File: config.mk
export PLATFORM = ihp-sg13g2
export DESIGN_NAME = request_conditioner_flat
export DESIGN_NICKNAME = d
export VERILOG_FILES = /design/src/rtl/request_conditioner_pkg.sv /design/src/rtl/request_conditioner_if.sv /design/src/rtl/request_conditioner_debounce_channel.sv /design/src/rtl/request_conditioner.sv /design/src/flat_wrapper.sv
export SDC_FILE = /design/constraint.sdc
export NUM_CORES = 1
export LEC_CHECK = 0
export ABC_CLOCK_PERIOD_IN_PS = 1400
export BUFFER_PORTS_ARGS = -buffer_cell sg13g2_buf_2
export CORE_MARGIN = 25
export CORE_UTILIZATION = 26
export CTS_BUF_LIST = sg13g2_buf_8 sg13g2_buf_16
export DETAILED_ROUTE_END_ITERATION = 6
export GPL_ROUTABILITY_DRIVEN = 0
export PLACE_DENSITY_LB_ADDON = 0.1
export SYNTH_ARGS = -nofsm -noshare
export SYNTH_HDL_FRONTEND = slang
export SYNTH_HIERARCHICAL = 1
export SYNTH_SLANG_ARGS = --single-unit
File: constraint.sdc
create_clock -name clk -period 1.4 [get_ports clk]
set_clock_uncertainty 0.05 [all_clocks]
set_input_delay 0.28 -clock clk [delete_from_list [all_inputs] [get_ports clk]]
set_output_delay 0.28 -clock clk [all_outputs]
set_load 0.005 [all_outputs]
File: src/rtl/request_conditioner_pkg.sv
// Shared constants, FSM encoding and helpers for the pushbutton request conditioner.
package request_conditioner_pkg;

  localparam int NUM_REQ                 = 4;
  localparam int DEFAULT_DEBOUNCE_CYCLES = 1000000;

  typedef logic [NUM_REQ-1:0] req_vec_t;

  // 2'd3 is unused and recovers to ST_IDLE
  localparam logic [1:0] ST_IDLE    = 2'd0;
  localparam logic [1:0] ST_PENDING = 2'd1;
  localparam logic [1:0] ST_SERVING = 2'd2;

  function automatic logic req_active(input logic [1:0] st);
    return (st == ST_PENDING) || (st == ST_SERVING);
  endfunction

endpackage

File: src/rtl/request_conditioner_if.sv
// Button/grant/request bundle between the arbiter front end and its environment.
interface request_conditioner_if;
  import request_conditioner_pkg::*;

  req_vec_t btn_in;
  req_vec_t grant_in;
  req_vec_t request_queue;
  req_vec_t press_pulse;
  req_vec_t serviced_pulse;

  modport master (
    output btn_in,
    output grant_in,
    input  request_queue,
    input  press_pulse,
    input  serviced_pulse
  );

  modport slave (
    input  btn_in,
    input  grant_in,
    output request_queue,
    output press_pulse,
    output serviced_pulse
  );

endinterface

File: src/rtl/request_conditioner_debounce_channel.sv
// One button channel: 2-FF synchroniser, stable-level debouncer and rising-edge press detect.
module debounce_channel #(
  parameter int DEBOUNCE_CYCLES = 1000000,
  parameter int CNT_W           = 20
) (
  input  logic clk,
  input  logic reset,
  input  logic btn,
  output logic press
);

  logic             sync1_r;
  logic             sync2_r;
  logic             stable_r;
  logic             stable_d_r;
  logic [CNT_W-1:0] cnt_r;

  // Synchronise the asynchronous button level into the clk domain
  always_ff @(posedge clk) begin
    if (reset) begin
      sync1_r <= 1'b0;
      sync2_r <= 1'b0;
    end else begin
      sync1_r <= btn;
      sync2_r <= sync1_r;
    end
  end

  // Accept a level change only after DEBOUNCE_CYCLES consecutive disagreeing edges
  always_ff @(posedge clk) begin
    if (reset) begin
      stable_r   <= 1'b0;
      stable_d_r <= 1'b0;
      cnt_r      <= {CNT_W{1'b0}};
    end else begin
      stable_d_r <= stable_r;
      if (sync2_r == stable_r) begin
        cnt_r <= {CNT_W{1'b0}};
      end else if (cnt_r == CNT_W'(DEBOUNCE_CYCLES - 1)) begin
        stable_r <= ~stable_r;
        cnt_r    <= {CNT_W{1'b0}};
      end else begin
        cnt_r <= cnt_r + CNT_W'(1);
      end
    end
  end

  assign press = stable_r & ~stable_d_r;

endmodule

File: src/rtl/request_conditioner.sv
// Turns four raw pushbuttons into sticky arbiter requests held until each grant completes.
module request_conditioner
  import request_conditioner_pkg::*;
#(
  parameter int DEBOUNCE_CYCLES = DEFAULT_DEBOUNCE_CYCLES,
  parameter int CNT_W           = 20
) (
  input logic                   clk,
  input logic                   reset,
  request_conditioner_if.slave  bus
);

  req_vec_t                  press_s;
  logic [NUM_REQ-1:0][1:0]   state_r;
  logic [NUM_REQ-1:0][1:0]   state_nxt_s;
  req_vec_t                  rearm_r;
  req_vec_t                  rearm_nxt_s;
  req_vec_t                  serviced_nxt_s;
  req_vec_t                  request_nxt_s;
  req_vec_t                  request_r;
  req_vec_t                  press_pulse_r;
  req_vec_t                  serviced_r;

  for (genvar g = 0; g < NUM_REQ; g++) begin : g_chan
    debounce_channel #(
      .DEBOUNCE_CYCLES (DEBOUNCE_CYCLES),
      .CNT_W           (CNT_W)
    ) u_debounce (
      .clk   (clk),
      .reset (reset),
      .btn   (bus.btn_in[g]),
      .press (press_s[g])
    );
  end

  // Per-channel request FSM; a press while serving is remembered in rearm
  always_comb begin
    state_nxt_s    = state_r;
    rearm_nxt_s    = rearm_r;
    serviced_nxt_s = {NUM_REQ{1'b0}};
    request_nxt_s  = {NUM_REQ{1'b0}};
    for (int i = 0; i < NUM_REQ; i++) begin
      case (state_r[i])
        ST_IDLE: begin
          if (press_s[i]) begin
            state_nxt_s[i] = ST_PENDING;
          end else begin
            state_nxt_s[i] = ST_IDLE;
          end
        end
        ST_PENDING: begin
          if (bus.grant_in[i]) begin
            state_nxt_s[i] = ST_SERVING;
          end else begin
            state_nxt_s[i] = ST_PENDING;
          end
        end
        ST_SERVING: begin
          if (!bus.grant_in[i]) begin
            serviced_nxt_s[i] = 1'b1;
            rearm_nxt_s[i]    = 1'b0;
            if (rearm_r[i] || press_s[i]) begin
              state_nxt_s[i] = ST_PENDING;
            end else begin
              state_nxt_s[i] = ST_IDLE;
            end
          end else if (press_s[i]) begin
            rearm_nxt_s[i] = 1'b1;
          end else begin
            rearm_nxt_s[i] = rearm_r[i];
          end
        end
        default: begin
          state_nxt_s[i] = ST_IDLE;
          rearm_nxt_s[i] = 1'b0;
        end
      endcase
      request_nxt_s[i] = req_active(state_nxt_s[i]);
    end
  end

  // State and output registers; request mirrors the registered state
  always_ff @(posedge clk) begin
    if (reset) begin
      state_r       <= {NUM_REQ{ST_IDLE}};
      rearm_r       <= {NUM_REQ{1'b0}};
      request_r     <= {NUM_REQ{1'b0}};
      press_pulse_r <= {NUM_REQ{1'b0}};
      serviced_r    <= {NUM_REQ{1'b0}};
    end else begin
      state_r       <= state_nxt_s;
      rearm_r       <= rearm_nxt_s;
      request_r     <= request_nxt_s;
      press_pulse_r <= press_s;
      serviced_r    <= serviced_nxt_s;
    end
  end

  assign bus.request_queue  = request_r;
  assign bus.press_pulse    = press_pulse_r;
  assign bus.serviced_pulse = serviced_r;

endmodule
File: src/flat_wrapper.sv
// flat-port wrapper written by rule: the top's interface ports become plain ports
module request_conditioner_flat import request_conditioner_pkg::*;
#(
  parameter int DEBOUNCE_CYCLES = DEFAULT_DEBOUNCE_CYCLES,
  parameter int CNT_W           = 20
)
  (clk, reset, bus_btn_in, bus_grant_in, bus_request_queue, bus_press_pulse, bus_serviced_pulse);
  request_conditioner_if bus_i ();
  input logic clk;
  input logic reset;
  input wire logic [$bits(bus_i.btn_in)-1:0] bus_btn_in;
  input wire logic [$bits(bus_i.grant_in)-1:0] bus_grant_in;
  output wire logic [$bits(bus_i.request_queue)-1:0] bus_request_queue;
  output wire logic [$bits(bus_i.press_pulse)-1:0] bus_press_pulse;
  output wire logic [$bits(bus_i.serviced_pulse)-1:0] bus_serviced_pulse;
  assign bus_i.btn_in = bus_btn_in;
  assign bus_i.grant_in = bus_grant_in;
  assign bus_request_queue = bus_i.request_queue;
  assign bus_press_pulse = bus_i.press_pulse;
  assign bus_serviced_pulse = bus_i.serviced_pulse;
  request_conditioner #(.DEBOUNCE_CYCLES(DEBOUNCE_CYCLES), .CNT_W(CNT_W)) u_core (.clk(clk), .reset(reset), .bus(bus_i));
endmodule
File: ihp-sg13g2_excerpts/config.mk
# From ihp-sg13g2/config.mk (excerpt)
# The design's config.mk overrides what is set with ?=.
export DONT_USE_CELLS += \
sg13g2_lgcp_1 \
sg13g2_sighold \
sg13g2_slgcp_1 \
sg13g2_dfrbp_2
export CORE_MARGIN ?= 17.5
export PLACE_DENSITY ?= 0.65
export MIN_ROUTING_LAYER    ?= Metal2
export MAX_ROUTING_LAYER    ?= Metal5
File: ihp-sg13g2_excerpts/tech.lef
# From ihp-sg13g2/lef/sg13g2_tech.lef (excerpt)
LAYER Metal1
  TYPE ROUTING ;
  DIRECTION HORIZONTAL ;
  PITCH 0.42 ;
  WIDTH 0.16 ;
END Metal1
LAYER Metal2
  TYPE ROUTING ;
  DIRECTION VERTICAL ;
  PITCH 0.48 ;
  WIDTH 0.20 ;
END Metal2
LAYER Metal3
  TYPE ROUTING ;
  DIRECTION HORIZONTAL ;
  PITCH 0.42 ;
  WIDTH 0.20 ;
END Metal3
LAYER Metal4
  TYPE ROUTING ;
  DIRECTION VERTICAL ;
  PITCH 0.48 ;
  WIDTH 0.20 ;
END Metal4
LAYER Metal5
  TYPE ROUTING ;
  DIRECTION HORIZONTAL ;
  PITCH 0.42 ;
  WIDTH 0.20 ;
END Metal5
# From ihp-sg13g2/lef/sg13g2_stdcell.lef (excerpt)
SITE CoreSite
  CLASS CORE ;
  SIZE 0.48 BY 3.78 ;
END CoreSite
File: ihp-sg13g2_excerpts/setRC.tcl
# From ihp-sg13g2/setRC.tcl (excerpt)
# Resistance in kohm and capacitance in pF, per um of wire. Final timing uses extracted values instead.
set_layer_rc -layer Metal2 -resistance 2.53519E-03 -capacitance 1.69121E-04
set_layer_rc -layer Metal3 -resistance 1.54329E-03 -capacitance 1.82832E-04
set_layer_rc -layer Metal4 -resistance 6.31424E-04 -capacitance 1.66454E-04
set_layer_rc -layer Metal5 -resistance 6.84051E-04 -capacitance 8.57431E-05
set_wire_rc -signal -resistance 2.07259E-03 -capacitance 1.73072E-04
set_wire_rc -clock -resistance 2.48603E-03 -capacitance 1.44812E-04
File: ihp-sg13g2_excerpts/cells.lib
/* An excerpt, not the whole library; the values are those that the flow read. It holds, for a
   selection of cell families, the type with the most total area after synthesis (run 1). It also
   covers part of the worst setup path after layout (run 1). Some of that path's arcs have their
   delay table, with only the index points near the path's slews and loads. Of an arc's conditions,
   only those that set its delay on the path are kept. Everything else is left out. */
/* ihp-sg13g2/lib/sg13g2_stdcell_typ_1p20V_25C.lib */
library (sg13g2_stdcell_typ_1p20V_25C) {
  delay_model : table_lookup;
  capacitive_load_unit (1,pf);
  leakage_power_unit : "1pW";
  time_unit : "1ns";
  voltage_unit : "1V";
  input_threshold_pct_fall : 50;
  input_threshold_pct_rise : 50;
  nom_temperature : 25;
  nom_voltage : 1.2;
  output_threshold_pct_fall : 50;
  output_threshold_pct_rise : 50;
  slew_lower_threshold_pct_fall : 20;
  slew_lower_threshold_pct_rise : 20;
  slew_upper_threshold_pct_fall : 80;
  slew_upper_threshold_pct_rise : 80;
  operating_conditions (sg13g2_stdcell_typ_1p20V_25C) {
    process : 1;
    temperature : 25;
    voltage : 1.2;
  }
  lu_table_template (TIMING_DELAY_7x7ds1) {
    variable_1 : input_net_transition;
    variable_2 : total_output_net_capacitance;
  }
  cell (sg13g2_and3_1) {
    area : 12.7008;
    pin (X) {
      direction : "output";
      function : "(A*B*C)";
      timing () {
        related_pin : "C";
        timing_sense : positive_unate;
        timing_type : combinational;
        cell_rise (TIMING_DELAY_7x7ds1) {
          index_1 ("0.0186, 0.0966, 0.174, 0.3294");
          index_2 ("0.001, 0.0234");
          values ( \
            "0.102966, 0.178324", \
            "0.132, 0.208011", \
            "0.152779, 0.230248", \
            "0.18448, 0.264937" \
          );
        }
      }
    }
    pin (A) {
      direction : "input";
      capacitance : 0.00253572;
    }
    pin (B) {
      direction : "input";
      capacitance : 0.00251441;
    }
    pin (C) {
      direction : "input";
      capacitance : 0.00252248;
    }
  }
  cell (sg13g2_and4_1) {
    area : 14.5152;
    cell_leakage_power : 151.909;
    pin (X) {
      direction : "output";
      function : "(A*B*C*D)";
    }
    pin (A) {
      direction : "input";
      capacitance : 0.00236977;
    }
    pin (B) {
      direction : "input";
      capacitance : 0.00249579;
    }
    pin (C) {
      direction : "input";
      capacitance : 0.00249119;
    }
    pin (D) {
      direction : "input";
      capacitance : 0.00249915;
    }
  }
  cell (sg13g2_buf_1) {
    area : 7.2576;
    pin (X) {
      direction : "output";
      function : "A";
      timing () {
        related_pin : "A";
        timing_sense : positive_unate;
        timing_type : combinational;
        cell_fall (TIMING_DELAY_7x7ds1) {
          index_1 ("0.174, 0.3294, 0.6408");
          index_2 ("0.001, 0.0234, 0.039");
          values ( \
            "0.105421, 0.163464, 0.198522", \
            "0.132725, 0.194589, 0.229552", \
            "0.16867, 0.237272, 0.27227" \
          );
        }
      }
    }
    pin (A) {
      direction : "input";
      capacitance : 0.00226339;
    }
  }
  cell (sg13g2_dfrbpq_1) {
    area : 48.9888;
    cell_leakage_power : 510.516;
    pin (Q) {
      direction : "output";
      function : "IQ";
      timing () {
        related_pin : "CLK";
        timing_sense : non_unate;
        timing_type : rising_edge;
        cell_fall (TIMING_DELAY_7x7ds1) {
          index_1 ("0.0186, 0.0966");
          index_2 ("0.001, 0.0234, 0.039");
          values ( \
            "0.154285, 0.209118, 0.243731", \
            "0.191894, 0.246853, 0.281603" \
          );
        }
      }
    }
    pin (CLK) {
      direction : "input";
      capacitance : 0.00276968;
    }
    pin (D) {
      direction : "input";
      capacitance : 0.00141962;
    }
    pin (RESET_B) {
      direction : "input";
      capacitance : 0.00508666;
    }
    ff (IQ,IQN) {
      clear : "RESET_B'";
      clocked_on : "CLK";
      next_state : "D";
    }
  }
  cell (sg13g2_mux2_1) {
    area : 18.144;
    pin (X) {
      direction : "output";
      function : "(!S*A0)+(S*A1)";
      timing () {
        related_pin : "S";
        timing_sense : negative_unate;
        timing_type : combinational;
        when : "(A0 * !A1)";
        cell_rise (TIMING_DELAY_7x7ds1) {
          index_1 ("0.0186, 0.0966");
          index_2 ("0.001, 0.0234, 0.039");
          values ( \
            "0.115562, 0.184804, 0.228487", \
            "0.148863, 0.218209, 0.261906" \
          );
        }
      }
    }
    pin (A0) {
      direction : "input";
      capacitance : 0.00278055;
    }
    pin (A1) {
      direction : "input";
      capacitance : 0.00288461;
    }
    pin (S) {
      direction : "input";
      capacitance : 0.00505031;
    }
  }
  cell (sg13g2_nand3_1) {
    area : 9.072;
    cell_leakage_power : 87.1848;
    pin (Y) {
      direction : "output";
      function : "!(A*B*C)";
    }
    pin (A) {
      direction : "input";
      capacitance : 0.00287977;
    }
    pin (B) {
      direction : "input";
      capacitance : 0.00300949;
    }
    pin (C) {
      direction : "input";
      capacitance : 0.00297917;
    }
  }
  cell (sg13g2_nand4_1) {
    area : 10.8864;
    pin (Y) {
      direction : "output";
      function : "!(A*B*C*D)";
      timing () {
        related_pin : "D";
        timing_sense : negative_unate;
        timing_type : combinational;
        cell_fall (TIMING_DELAY_7x7ds1) {
          index_1 ("0.0186, 0.0966");
          index_2 ("0.001, 0.0234");
          values ( \
            "0.0829563, 0.26089", \
            "0.108794, 0.289985" \
          );
        }
      }
    }
    pin (A) {
      direction : "input";
      capacitance : 0.00287103;
    }
    pin (B) {
      direction : "input";
      capacitance : 0.00301034;
    }
    pin (C) {
      direction : "input";
      capacitance : 0.00302907;
    }
    pin (D) {
      direction : "input";
      capacitance : 0.00299934;
    }
  }
  cell (sg13g2_nor2_1) {
    area : 7.2576;
    cell_leakage_power : 82.9235;
    pin (Y) {
      direction : "output";
      function : "!(A+B)";
    }
    pin (A) {
      direction : "input";
      capacitance : 0.00304068;
    }
    pin (B) {
      direction : "input";
      capacitance : 0.00291906;
    }
  }
  cell (sg13g2_nor4_1) {
    area : 10.8864;
    pin (Y) {
      direction : "output";
      function : "!(A+B+C+D)";
      timing () {
        related_pin : "A";
        timing_sense : negative_unate;
        timing_type : combinational;
        cell_rise (TIMING_DELAY_7x7ds1) {
          index_1 ("0.0186, 0.0966, 0.174");
          index_2 ("0.001, 0.0234");
          values ( \
            "0.11587, 0.382602", \
            "0.141161, 0.408673", \
            "0.158012, 0.427982" \
          );
        }
      }
    }
    pin (A) {
      direction : "input";
      capacitance : 0.00298675;
    }
    pin (B) {
      direction : "input";
      capacitance : 0.003003;
    }
    pin (C) {
      direction : "input";
      capacitance : 0.00297233;
    }
    pin (D) {
      direction : "input";
      capacitance : 0.00283259;
    }
  }
  cell (sg13g2_xor2_1) {
    area : 14.5152;
    cell_leakage_power : 184.817;
    pin (X) {
      direction : "output";
      function : "(A^B)";
    }
    pin (A) {
      direction : "input";
      capacitance : 0.00574527;
    }
    pin (B) {
      direction : "input";
      capacitance : 0.00513561;
    }
  }
}
* Cells and area after synthesis (run 1), for the excerpt's cell types *
instances and area
  cell type         number  area (um^2)
  dfrbpq_1          120     5878.7
  xor2_1            56      812.9
  nor2_1            84      609.6
  nand3_1           35      317.5
  and4_1            12      174.2
  and3_1            12      152.4
  nor4_1            13      141.5
  nand4_1           12      130.6
  mux2_1            4       72.6
  other types (18)  179     1852.5
  total             527     10142.5

* Worst setup path after layout (run 1), arc by arc *
Extracted parasitics: loads include the wires, and delays are computed at the effective capacitance, not at the whole load.

launch
  path type = register to register
  clock arrival at the launching flip-flop = 0.3654 ns

arcs
  cell type  timing arc  edges         wire delay to the input (ns)  input transition (ns)  fanout  load (pF)  cell delay (ns)
  dfrbpq_1   CLK -> Q    rise -> fall  0.0000                        0.0235                 3       0.0185     0.1992
  nor4_1     A -> Y      fall -> rise  0.0003                        0.0645                 1       0.0051     0.1798
  and3_1     C -> X      rise -> rise  0.0000                        0.1469                 1       0.0061     0.1630
  nand4_1    D -> Y      rise -> fall  0.0001                        0.0438                 2       0.0161     0.2116
  buf_1      A -> X      fall -> fall  0.0003                        0.2076                 1       0.0063     0.1253
  mux2_1     S -> X      fall -> rise  0.0000                        0.0350                 1       0.0039     0.1315
  nor2b_1    B_N -> Y    rise -> rise  0.0000                        0.0369                 1       0.0022     0.0865

at the end point
  data arrival time = 1.4630 ns
  required time = 1.5900 ns
  setup slack = 0.1270 ns

==> metrics.md, run 1 <==
| Metric | Value |
|---|---|
| Outcome | finished, violations left |
| Failing checks | fanout limit |
| Clock Pin Slew Worst Setup and Hold Paths | 0.02 ns |
| Synthesized area per cell | 19.2 um2 |
| Setup TNS | 0 ns |
| TritonCTS buffer count | 49 |
| Dpl hpwl | about 10 mm |
| Yosys cell types | 27 |
| N_diodes | 0 |
| Seq pwr share | 49.2% |
| WL final | 14.1 mm |
| Period utilisation layout | between 90% and 100% |
| CORE AREA | 37,900 um2 |
| Tap cell count | 0 |
| Share of cells above drive strength 1 | between 10% and 20% |
| Vias/cell | 5.05 |
| Sequential share of the synthesized area | 58.0% |
| Switching power | 1.39 mW |
| Worst-path fanout max | 3 |
| Worst vdd ir | 14.1 mV |
| Synth-to-Final Area Change | 27.2% |
| Reg area | 5880 um2 |
| Minimum clock period | 1.27 ns |
| Max Fclk | slightly below 800 MHz |
| Netlist Area Pre-Place | 10,100 um2 |
| Initial Util | 26.7% |
| Hold_ws | 0.0328 ns |
| Pre-Repair DR Iteration Count | 4 |
| Area of the multi-input gates | slightly below 4000 um2 |
| GR Overflow Total | 0 |
| Clock tree from TritonCTS | done |
| Logic pwr share | under 10% |
| Required @ worst endpoint | around 1.6 ns |
| Cells after synthesis | 527 |
| CTS max path bufs | 3 |
| # H-tree levels | 5 |
| Largest net degree at the start of global routing | 17 |
| First-pass GRT wire length | 23.1 mm |
| Max-fanout violation count | 1 |
| Synth Register Bits | 120 |
| Final setup viols | 0 |
| Top cell type's share of synthesized area | 58.0% |
| Number of port buffers | 21 |
| Crit Path Category | flip-flop to flip-flop |
| Initial antenna violation count | 0 |
| Initial drt markers | 140 |
| P_leak | 1630 nW |
| Die X | around 250 um |
| Die H | roughly 250 um |
| Dominant cell type by area after synthesis | dfrbpq_1 |
| Sw Ratio | 14.6% |
| Antenna Nets Post-Route | 0 |
| PwrDens | 735 nW/um2 |
| Slew @ Worst Pin | 0.254 ns |
| # DRC | 0 |
| Tot Pwr | 9.48 mW |
| Worst setup SP type | flip-flop |
| Avg WL per Cell | 18.9 um |
| Crit path DAT | 1.46 ns |
| Synth top area cells | dfrbpq_1, xor2_1, nor2_1, xnor2_1, nand3_1 |
| Clk pwr share | 49.6% |
| Max-slew headroom | roughly 90% |
| HP Class | input port to flip-flop |
| Vias in the first global route | between 3,000 and 4,000 |
| Clk Latency, worst-skew pair | 0.37 ns |
| Std cell rows | 51 |
| Max Cap Viol | 0 |
| CTS Root Cell | buf_8 |
| Vias | ~3,800 |
| Internal cell power | roughly 8.1 mW |
| Final hold violations | 0 |
| Slew Limit Fails | 0 |
| All-Layer GR Usage | about 3.2% |
| Number of fill cells in the layout | about 2,400 |
| Warnings, synthesis | 8 |
| Nets@finish | 752 |
| Die Area | 61,300 um2 |
| Sinks on the clock net | 120 |
| Nature of the critical path endpoint | flip-flop |
| I/O pins | 22 |
| RSZ-0062 raised after global routing | false |
[logic make-up after synthesis]
family / count (synthesis) / synth area share, %
buf+inv: 27 / 2.88
xor+xnor: 84 / 12.0
mux: 4 / 0.716
flops: 120 / 58.0
simple gates: 261 / 23.4
compound gates: 26 / 2.65
other cells: 5 / 0.358
[sequential cells by signal, indices dropped and copies added, names as in the netlist]
| register | count |
|---|---|
| u_core/bus.press_pulse | 4 |
| u_core/bus.request_queue | 4 |
| u_core/bus.serviced_pulse | 4 |
| u_core/g_chan.u_debounce/cnt_r | 80 |
| u_core/g_chan.u_debounce/stable_d_r | 4 |
| u_core/g_chan.u_debounce/stable_r | 4 |
| u_core/g_chan.u_debounce/sync1_r | 4 |
| u_core/g_chan.u_debounce/sync2_r | 4 |
| u_core/rearm_r | 4 |
| u_core/state_r | 8 |
[per-stage QoR]
step                cell area, um2  worst slack, ns  utilization (%)  instances
floorplan                    11000            0.290                -        642
global placement             11200            0.101             29.6        683
CTS                          12800           0.0774             33.9        744
finish                       12900            0.127             34.0        748
detailed placement           11200           0.0909             29.6        683
global route                 12900           0.0124             34.0        748
[power by group through the flow]
stage | clock [mW] | combinational [mW] | sequential [mW]
2_1_floorplan | 0 | 0.0707 | 4.70
3_3_place_gp | 0 | 0.0973 | 4.70
3_5_place_dp | 0 | 0.0968 | 4.70
4_1_cts | 4.82 | 0.104 | 4.67
5_1_grt | 5.00 | 0.128 | 4.66
6_report | 4.71 | 0.110 | 4.67
[Yosys cell counts (all sizes together)]
cell / n
mux2: 4
inv: 16
buf: 11
a221oi: 4
and2: 5
dfrbpq: 120
a21oi: 12
a21o: 3
nand4: 12
and4: 12
o21ai: 7
and3: 12
xnor2: 28
nor2b: 34
nand2b: 12
nor4: 14
xor2: 56
tiehi: 5
nor3: 12
or2: 1
nor2: 88
nand2: 24
nand3: 35
[placed cells by master (no fill, tap or decap), types with 4 or more instances in the layout]
cell	count
a21oi_1	12
a221oi_1	4
and2_1	5
and3_1	12
and4_1	12
buf_1	23
buf_16	16
buf_2	29
buf_8	35
dfrbpq_1	120
dlygate4sd3_1	6
inv_1	24
mux2_1	4
nand2_1	24
nand2b_1	11
nand3_1	35
nand4_1	12
nor2_1	84
nor2_2	4
nor2b_1	34
nor3_1	8
nor3_2	4
nor4_1	13
o21ai_1	7
tiehi	120
xnor2_1	28
xor2_1	56
[layout make-up]
type / instances / share of cell area (%)
Tie cell: 120 / 6.75
Inverter: 16 / 0.675
Timing Repair Buffer: 60 / 4.46
Multi-Input combinational cell: 375 / 30.5
Sequential cell: 120 / 45.6
Clock buffer: 49 / 11.7
Clock inverter: 8 / 0.338
[worst paths after layout]
path                                                to  cells after the start                                  from  slack (ns)
setup / recovery  u_core/g_chan[2].u_debounce/stable_r                      6  u_core/g_chan[2].u_debounce/cnt_r[8]        0.13
hold / removal            u_core/bus.serviced_pulse[2]                      2                       bus_grant_in[2]        0.03
setup reg to reg  u_core/g_chan[2].u_debounce/stable_r                      6  u_core/g_chan[2].u_debounce/cnt_r[8]        0.13
hold reg to reg    u_core/g_chan[1].u_debounce/sync2_r                      1   u_core/g_chan[1].u_debounce/sync1_r        0.21
[critical path, cell delays in order, from the launching register on]
cell and delay, ns:
dfrbpq_1 0.20, nor4_1 0.18, and3_1 0.16, nand4_1 0.21, buf_1 0.13, mux2_1 0.13, nor2b_1 0.09
[repair_timing]
action,4_1_cts,5_1_grt
resized for setup,0,3
setup buffers,0,2
hold buffers,4,2
endpoints found under the setup margin,0,22
hold endpoints to repair,4,2
[routing by layer]
metal | wire length (um) | up-vias | GRT usage (%)
Metal1 | - | 2180 | -
Metal2 | 7980 | 1583 | 8.12
Metal3 | 6090 | 15 | 5.07
Metal4 | 70 | 0 | 0
Metal5 | 0 | - | 0
No activity file was read; power rests on OpenSTA's default activity.
==> run 2, diff against run 1 <==
--- a/config.mk
+++ b/config.mk
@@ -6,4 +6,5 @@
 export NUM_CORES = 1
 export LEC_CHECK = 0
+export ABC_AREA = 1
 export ABC_CLOCK_PERIOD_IN_PS = 1400
 export BUFFER_PORTS_ARGS = -buffer_cell sg13g2_buf_2
==> constraint.sdc (replaced) <==
create_clock -name clk -period 1.4 [get_ports clk]
set_clock_uncertainty 0.05 [all_clocks]
set_input_delay 0.21 -clock clk [delete_from_list [all_inputs] [get_ports clk]]
set_output_delay 0.21 -clock clk [all_outputs]
set_load 0.005 [all_outputs]
==> metrics.md, run 2 <==
| Metric | Value |
|---|---|
| RSZ-0062 raised after global routing | true |
| Internal cell power | 8.10 mW (+0.10%) |
| Dominant cell type by area after synthesis | dfrbpq_1 |
| Tot Pwr | 9.52 mW (+0.36%) |
| Clk pwr share | 49.7% (about the same) |
| CORE AREA | 36,500 um2 (-3.9%) |
| Failing checks | fanout limit, setup timing |
| R2r setup slk | -0.23 ns (-0.36 ns) |
| Initial Util | 26.8% (+0.042 points) |
| Synth top area cells | dfrbpq_1, nor2_1, nor3_1, inv_1, nand2_1 |
| Reg2reg start | u_core/g_chan[3].u_debounce/cnt_r[1] |
| Commonest non-fill, non-tap cell in the layout | tiehi |
| Sinks on the clock net | 120 (unchanged) |
| TritonCTS buffer count | 49 (unchanged) |
| Max-slew headroom | 92.6% (+2.7 points) |
| Pre-CTS setup slack | -0.163 ns (-0.254 ns) |
| Antenna Nets Post-Route | 0 (unchanged) |
| Crit Path Category | flip-flop to flip-flop |
| Critical Path Sink | u_core/g_chan[3].u_debounce/cnt_r[18] |
| First-pass GRT wire length | 25.3 mm (+9.2%) |
| Most frequent cell after synthesis | dfrbpq_1 |
| CTS Root Cell | buf_8 |
| Number of fill cells in the layout | 2,347 (-4.1%) |
| Die X | 244 um (-1.5%) |
| GR Overflow Total | 0 (unchanged) |
| Sw Ratio | 14.8% (+0.22 points) |
| # DRC | 0 (unchanged) |
| # H-tree levels | 5 (unchanged) |
| Layout Cells excl Fill | 898 (+20%) |
| Number of flip-flops under the largest register name | 80 (unchanged) |
| Cells after DPL | 804 (+18%) |
| Clk Latency, worst-skew pair | 0.37 ns (about the same) |
| Switching power | 1.41 mW (+1.9%) |
| Vias | 4,270 (+13%) |
| Simple-Gate Fraction of Synth Area | 29.6% (+6.2 points) |
| Max Fclk | 613 MHz (-22%) |
| N_diodes | 0 (unchanged) |
| Vias/cell | 4.76 (-5.9%) |
| CTS max path bufs | 3 (unchanged) |
| Final hold violations | 0 (unchanged) |
| Commonest non-fill, non-tap cells in the layout | tiehi, dfrbpq_1, nor2_1, buf_1, inv_1 |
| Max Cap Viol | 0 (unchanged) |
| Clock Pin Slew Worst Setup and Hold Paths | 0.02 ns (about the same) |
| Minimum clock period | 1.63 ns (+0.359 ns) |
| Area fraction in compound gates after synthesis | 3.25% (+0.60 points) |
| Crit path from | u_core/g_chan[3].u_debounce/cnt_r[1] |
| Logic pwr share | 1.3% (about the same) |
| Number of port buffers | 21 (unchanged) |
| Slew Limit Fails | 0 (unchanged) |
| WL final | 15.0 mm (+5.9%) |
| Regs by FF count | u_core/g_chan.u_debounce/cnt_r x80, u_core/state_r x8 |
| RR Endpoint | u_core/g_chan[3].u_debounce/cnt_r[18] |
| Dpl hpwl | 10.7 mm (+5.4%) |
| Pre-Repair DR Iteration Count | 4 (unchanged) |
| Area of the multi-input gates | 3400 um2 (-14%) |
| Synth Register Bits | 120 (unchanged) |
| Final setup viols | 20 (+20) |
| Worst vdd ir | 9.13 mV (-35%) |
| Sequential share of the synthesized area | 60.2% (+2.2 points) |
| Initial antenna violation count | 0 (unchanged) |
| Final core area utilization | 37.2% (+3.2 points) |
| HP Class | input port to flip-flop |
| Warnings, synthesis | 8 (unchanged) |
| Synth cell count leaders | dfrbpq_1, nor2_1, inv_1 |
| Std cell rows | 50 (-2.0%) |
| Worst-path fanout max | 5 (+2) |
| Slew @ Worst Pin | 0.186 ns (-0.0682 ns) |
| Synth-to-Final Area Change | 39.0% |
| Nets@finish | 902 (+20%) |
| Seq pwr share | 49.0% (-0.2 points) |
| Period utilisation layout | 117% (+26 points) |
| Die H | 244 um (-1.5%) |
| Clock tree from TritonCTS | done |
| R2R depth | 11 (+5) |
| XOR/XNOR Fraction of Synth Area | 0.595% (-11 points) |
| Top cell type's share of synthesized area | 60.2% (+2.2 points) |
| Ys flop type | dfrbpq_1 |
| Largest net degree at the start of global routing | 17 (unchanged) |
| Largest family of logic cells by synthesized area | simple AND/OR/NAND/NOR gates |
| Setup ws final | -0.232 ns (-0.359 ns) |
| Worst hold start | reset |
| Nature of the critical path endpoint | flip-flop |
| Synthesized area per cell | 16.6 um2 (-14%) |
| Worst hold path depth | 4 (+2) |
| Netlist Area Pre-Place | 9770 um2 (-3.7%) |
| Outcome | finished, violations left |
| Yosys cell types | 24 (-11%) |
| Avg WL per Cell | 16.7 um (-12%) |
| Max-fanout violation count | 1 (unchanged) |
| Share of cells above drive strength 1 | 20.2% (+8.1 points) |
| All-Layer GR Usage | 3.59% (+0.37 points) |
| Required @ worst endpoint | 1.60 ns (about the same) |
| Worst setup SP type | flip-flop |
| P_leak | 1490 nW (-8.2%) |
| Most flop-heavy register | u_core/g_chan.u_debounce/cnt_r |
| Cells after synthesis | 590 (+12%) |
| Die Area | 59,400 um2 (-3.0%) |
| PwrDens | 701 nW/um2 (-4.6%) |
| Reg area | 5890 um2 (+0.25%) |
| Initial drt markers | 159 (+14%) |
| Hold_ws | 0.0947 ns (+0.0619 ns) |
| Tap cell count | 0 (unchanged) |
| Crit path DAT | 1.83 ns (+0.37 ns) |
| Vias in the first global route | 4,538 (+14%) |
| Multiplexer share of the synthesized area | 0% (-0.72 points) |
| I/O pins | 22 (unchanged) |
-- run 2: changes by cell type after synthesis, moves of 17 or more --
cell	change
inv_1	+82
nand2_1	+17
xnor2_1	-28
nor3_1	+60
xor2_1	-52
nor2_1	+18
-- run 2: worst min-delay path by stage --
stage	end	slack (ns)
final	u_core/g_chan[3].u_debounce/stable_r	0.09
after global routing	u_core/g_chan[3].u_debounce/stable_r	0.11
after CTS	u_core/g_chan[3].u_debounce/stable_r	0.10
after detailed placement	u_core/g_chan[0].u_debounce/sync2_r	0.20
after global placement	u_core/g_chan[1].u_debounce/sync2_r	0.20
after floorplan	u_core/g_chan[0].u_debounce/sync2_r	0.19
-- run 2: cell type report --
type | instances | share of cell area, %
repair buffers | 141 | 9.44
clock inverters | 8 | 0.321
inverters | 99 | 4.25
tie cells | 120 | 6.42
multi-input cells | 361 | 25.1
flip-flops and latches | 120 | 43.4
clock buffers | 49 | 11.1
-- run 2: power by group through the flow --
stage / logic [mW] / registers (mW) / clock network [mW]
5_1_grt: 0.137 / 4.66 / 5.01
3_3_place_gp: 0.0914 / 4.70 / 0
6_report: 0.119 / 4.67 / 4.73
2_1_floorplan: 0.0575 / 4.70 / 0
4_1_cts: 0.112 / 4.67 / 4.82
3_5_place_dp: 0.0923 / 4.70 / 0
-- run 2: repair_timing --
item	in CTS	in global routing
endpoints found under the hold margin	15	0
hold buffers	8	0
resized for setup	31	45
pin swaps	3	13
setup buffers	35	15
setup endpoints to repair	21	79
-- run 2: critical path, stage by stage (launching register included) --
cell and delay (ns):
dfrbpq_1 0.19, nand2_2 0.07, nor3_2 0.10, nand4_1 0.17, nor3_2 0.14, nand3_1 0.15
nor3_2 0.12, nand3_1 0.13, nor3_2 0.18, and2_1 0.15, nor2_2 0.04, nor2_2 0.04
-- run 2: metrics by stage --
step	TNS [ns]	cell area, um2
detailed placement	-2.04	11400
floorplan	-2.44	10600
global route	-6.35	13600
finish	-2.14	13600
global placement	-1.37	11400
CTS	-2.40	13400
-- run 2: cell families (layout without fill, tap and decap cells) --
| family | count (synthesis) | in the layout |
|---|---|---|
| DFF | 120 | 120 |
| buffers and inverters | 104 | 297 |
| and+or+nand+nor | 322 | 322 |
| xor gates and xnor gates | 4 | 4 |
| other | 5 | 120 |
| AOI/OAI and AO/OA | 35 | 35 |
-- run 2: metal layers --
metal	track usage (%)	wire length, um	vias up
Metal1	-	-	2477
Metal2	8.85	8480	1768
Metal3	5.81	6380	25
Metal4	0	102	0
Metal5	0	0	-
==> run 3, diff against run 2 <==
- ABC_AREA: 1 -> not set
==> metrics.md, run 3 (synthesis results as in run 1) <==
| Metric | Value |
|---|---|
| Max Fclk | 776 MHz (+27%) |
| Max Cap Viol | 0 (unchanged) |
| Number of flip-flops under the largest register name | 80 (unchanged) |
| Clk pwr share | 49.8% (about the same) |
| Setup TNS | 0 ns (+2.14 ns) |
| Initial drt markers | 121 (-24%) |
| Worst-path fanout max | 8 (+3) |
| Metal4 Wirelength | 40 um (-61%) |
| Sinks on the clock net | 120 (unchanged) |
| Reg area | 5880 um2 (-0.25%) |
| Largest net degree at the start of global routing | 17 (unchanged) |
| Internal cell power | 8.10 mW (about the same) |
| WL final | 14.4 mm (-3.6%) |
| Failing checks | fanout limit |
| Initial Util | 26.7% (-0.042 points) |
| Max-slew headroom | 88.4% (-4.2 points) |
| P_leak | 1620 nW (+8.7%) |
| Std cell rows | 51 (+2.0%) |
| Max-fanout violation count | 1 (unchanged) |
| Pre-Repair DR Iteration Count | 4 (unchanged) |
| First-pass GRT wire length | 23.6 mm (-6.6%) |
| N_diodes | 0 (unchanged) |
| CORE AREA | 37,900 um2 (+4.0%) |
| Die H | 248 um (+1.5%) |
| Synth-to-Final Area Change | 27.8% |
| Clock tree from TritonCTS | done |
| Worst vdd ir | 5.47 mV (-40%) |
| HP Class | input port to flip-flop |
| Vias | 3,897 (-8.7%) |
| # H-tree levels | 5 (unchanged) |
| Required @ worst endpoint | 1.59 ns (about the same) |
| Vias in the first global route | 4,068 (-10%) |
| Post-DP Area | 11,300 um2 (-0.93%) |
| Initial antenna violation count | 0 (unchanged) |
| Slew Limit Fails | 0 (unchanged) |
| Outcome | finished, violations left |
| RSZ-0062 raised after global routing | false |
| Die X | 248 um (+1.5%) |
| Vias/cell | 5.18 (+8.8%) |
| Final setup viols | 0 (-100%) |
| Number of port buffers | 21 (unchanged) |
| Nets@finish | 757 (-16%) |
| Avg WL per Cell | 19.2 um (+15%) |
| Most flop-heavy register | u_core/g_chan.u_debounce/cnt_r |
| Reg2reg start | u_core/g_chan[1].u_debounce/cnt_r[2] |
| Area of the multi-input gates | 3940 um2 (+16%) |
| Metal3 WL | 6.19 mm (-2.9%) |
| Critical Path Sink | u_core/g_chan[1].u_debounce/cnt_r[12] |
| Final instance area | 13,000 um2 (-4.5%) |
| I/O pins | 22 (unchanged) |
| # DRC | 0 (unchanged) |
| Dpl hpwl | 10.2 mm (-4.3%) |
| Tap cell count | 0 (unchanged) |
| R2r setup slk | 0.11 ns (+0.34 ns) |
| Antenna Nets Post-Route | 0 (unchanged) |
| Clk Latency, worst-skew pair | 0.36 ns (about the same) |
| Sw Ratio | 14.9% (+0.038 points) |
| Regs by FF count | u_core/g_chan.u_debounce/cnt_r x80, u_core/state_r x8 |
| Slew @ Worst Pin | 0.291 ns (+0.105 ns) |
| Minimum clock period | 1.29 ns (-0.343 ns) |
| Seq pwr share | 49.0% (about the same) |
| Worst setup SP type | flip-flop |
| Crit path DAT | 1.48 ns (-0.35 ns) |
| CTS max path bufs | 3 (unchanged) |
| Clock Pin Slew Worst Setup and Hold Paths | 0.02 ns (about the same) |
| Die Area | 61,300 um2 (+3.1%) |
| Logic pwr share | 1.2% (about the same) |
| All-Layer GR Usage | 3.28% (-0.31 points) |
| Switching power | 1.42 mW (+0.23%) |
| Commonest non-fill, non-tap cells in the layout | dfrbpq_1, tiehi, nor2_1, xor2_1, buf_8 |
| Cts repair resizes | 0 (-100%) |
| RR Endpoint | u_core/g_chan[1].u_debounce/cnt_r[12] |
| Crit Path Category | flip-flop to flip-flop |
| Nature of the critical path endpoint | flip-flop |
| Crit path from | u_core/g_chan[1].u_debounce/cnt_r[2] |
| Period utilisation layout | 92.1% (-24 points) |
| PwrDens | 734 nW/um2 (+4.7%) |
| CTS Root Cell | buf_8 |
| Final hold violations | 0 (unchanged) |
| Share of cells above drive strength 1 | 11.4% (-8.7 points) |
| R2R depth | 6 (-5) |
| TritonCTS buffer count | 49 (unchanged) |
| GR Overflow Total | 0 (unchanged) |
| Number of fill cells in the layout | 2,446 (+4.2%) |
| Tot Pwr | 9.51 mW (about the same) |
| Final core area utilization | 34.2% (-3.1 points) |
| Wl on Metal2 | 8.19 mm (-3.5%) |
-- run 3: how the worst min path moves through the flow --
stage / from / end / slack (ns) / cells after the start
floorplan: u_core/g_chan[0].u_debounce/sync1_r / u_core/g_chan[0].u_debounce/sync2_r / 0.19 / 1
global placement: u_core/g_chan[1].u_debounce/sync1_r / u_core/g_chan[1].u_debounce/sync2_r / 0.20 / 1
detailed placement: u_core/g_chan[1].u_debounce/sync1_r / u_core/g_chan[1].u_debounce/sync2_r / 0.20 / 1
CTS: reset / u_core/g_chan[0].u_debounce/stable_d_r / 0.1 / 3
global route: reset / u_core/g_chan[0].u_debounce/stable_d_r / 0.10 / 3
finish: reset / u_core/g_chan[0].u_debounce/stable_d_r / 0.10 / 3
-- run 3: cell type report --
cell class | count | share of cell area, %
Multi-Input combinational cell | 375 | 30.4
Tie cell | 120 | 6.72
Inverter | 16 | 0.672
Clock buffer | 49 | 11.6
Sequential cell | 120 | 45.4
Clock inverter | 8 | 0.336
Timing Repair Buffer | 65 | 4.93
-- run 3: layer usage --
metal	track usage, %	share of wire (%)	vias to the layer above
Metal4	0	0.28	0
Metal2	8.02	57	1689
Metal5	0	0	-
Metal3	5.37	43	16
Metal1	-	-	2192
-- run 3: power groups by stage --
stage	combinational (mW)	clock [mW]	sequential (mW)
6_report	0.114	4.73	4.67
5_1_grt	0.132	5.00	4.66
4_1_cts	0.113	4.83	4.66
3_5_place_dp	0.0978	0	4.70
3_3_place_gp	0.0980	0	4.70
2_1_floorplan	0.0707	0	4.70
-- run 3: stage by stage --
step           instances  hold slack (ns)  worst slack, ns
6_report             753            0.102            0.111
3_3_place_gp         686            0.199            0.102
5_1_grt              753            0.102          0.00195
2_1_floorplan        642            0.193            0.290
4_1_cts              751           0.0970           0.0722
3_5_place_dp         686            0.199           0.0977
-- run 3: what timing repair did --
action	CTS	global route
hold buffers	8	0
endpoints found under the hold margin	14	0
setup endpoints to repair	0	16
setup buffers	0	2
-- run 3: worst max-delay path: stages (launching register included) --
cell and delay [ns]:
dfrbpq_1 0.21, nand4_1 0.20, nor3_2 0.27, buf_1 0.16, nand3_1 0.11, xor2_1 0.12
nor2_1 0.05
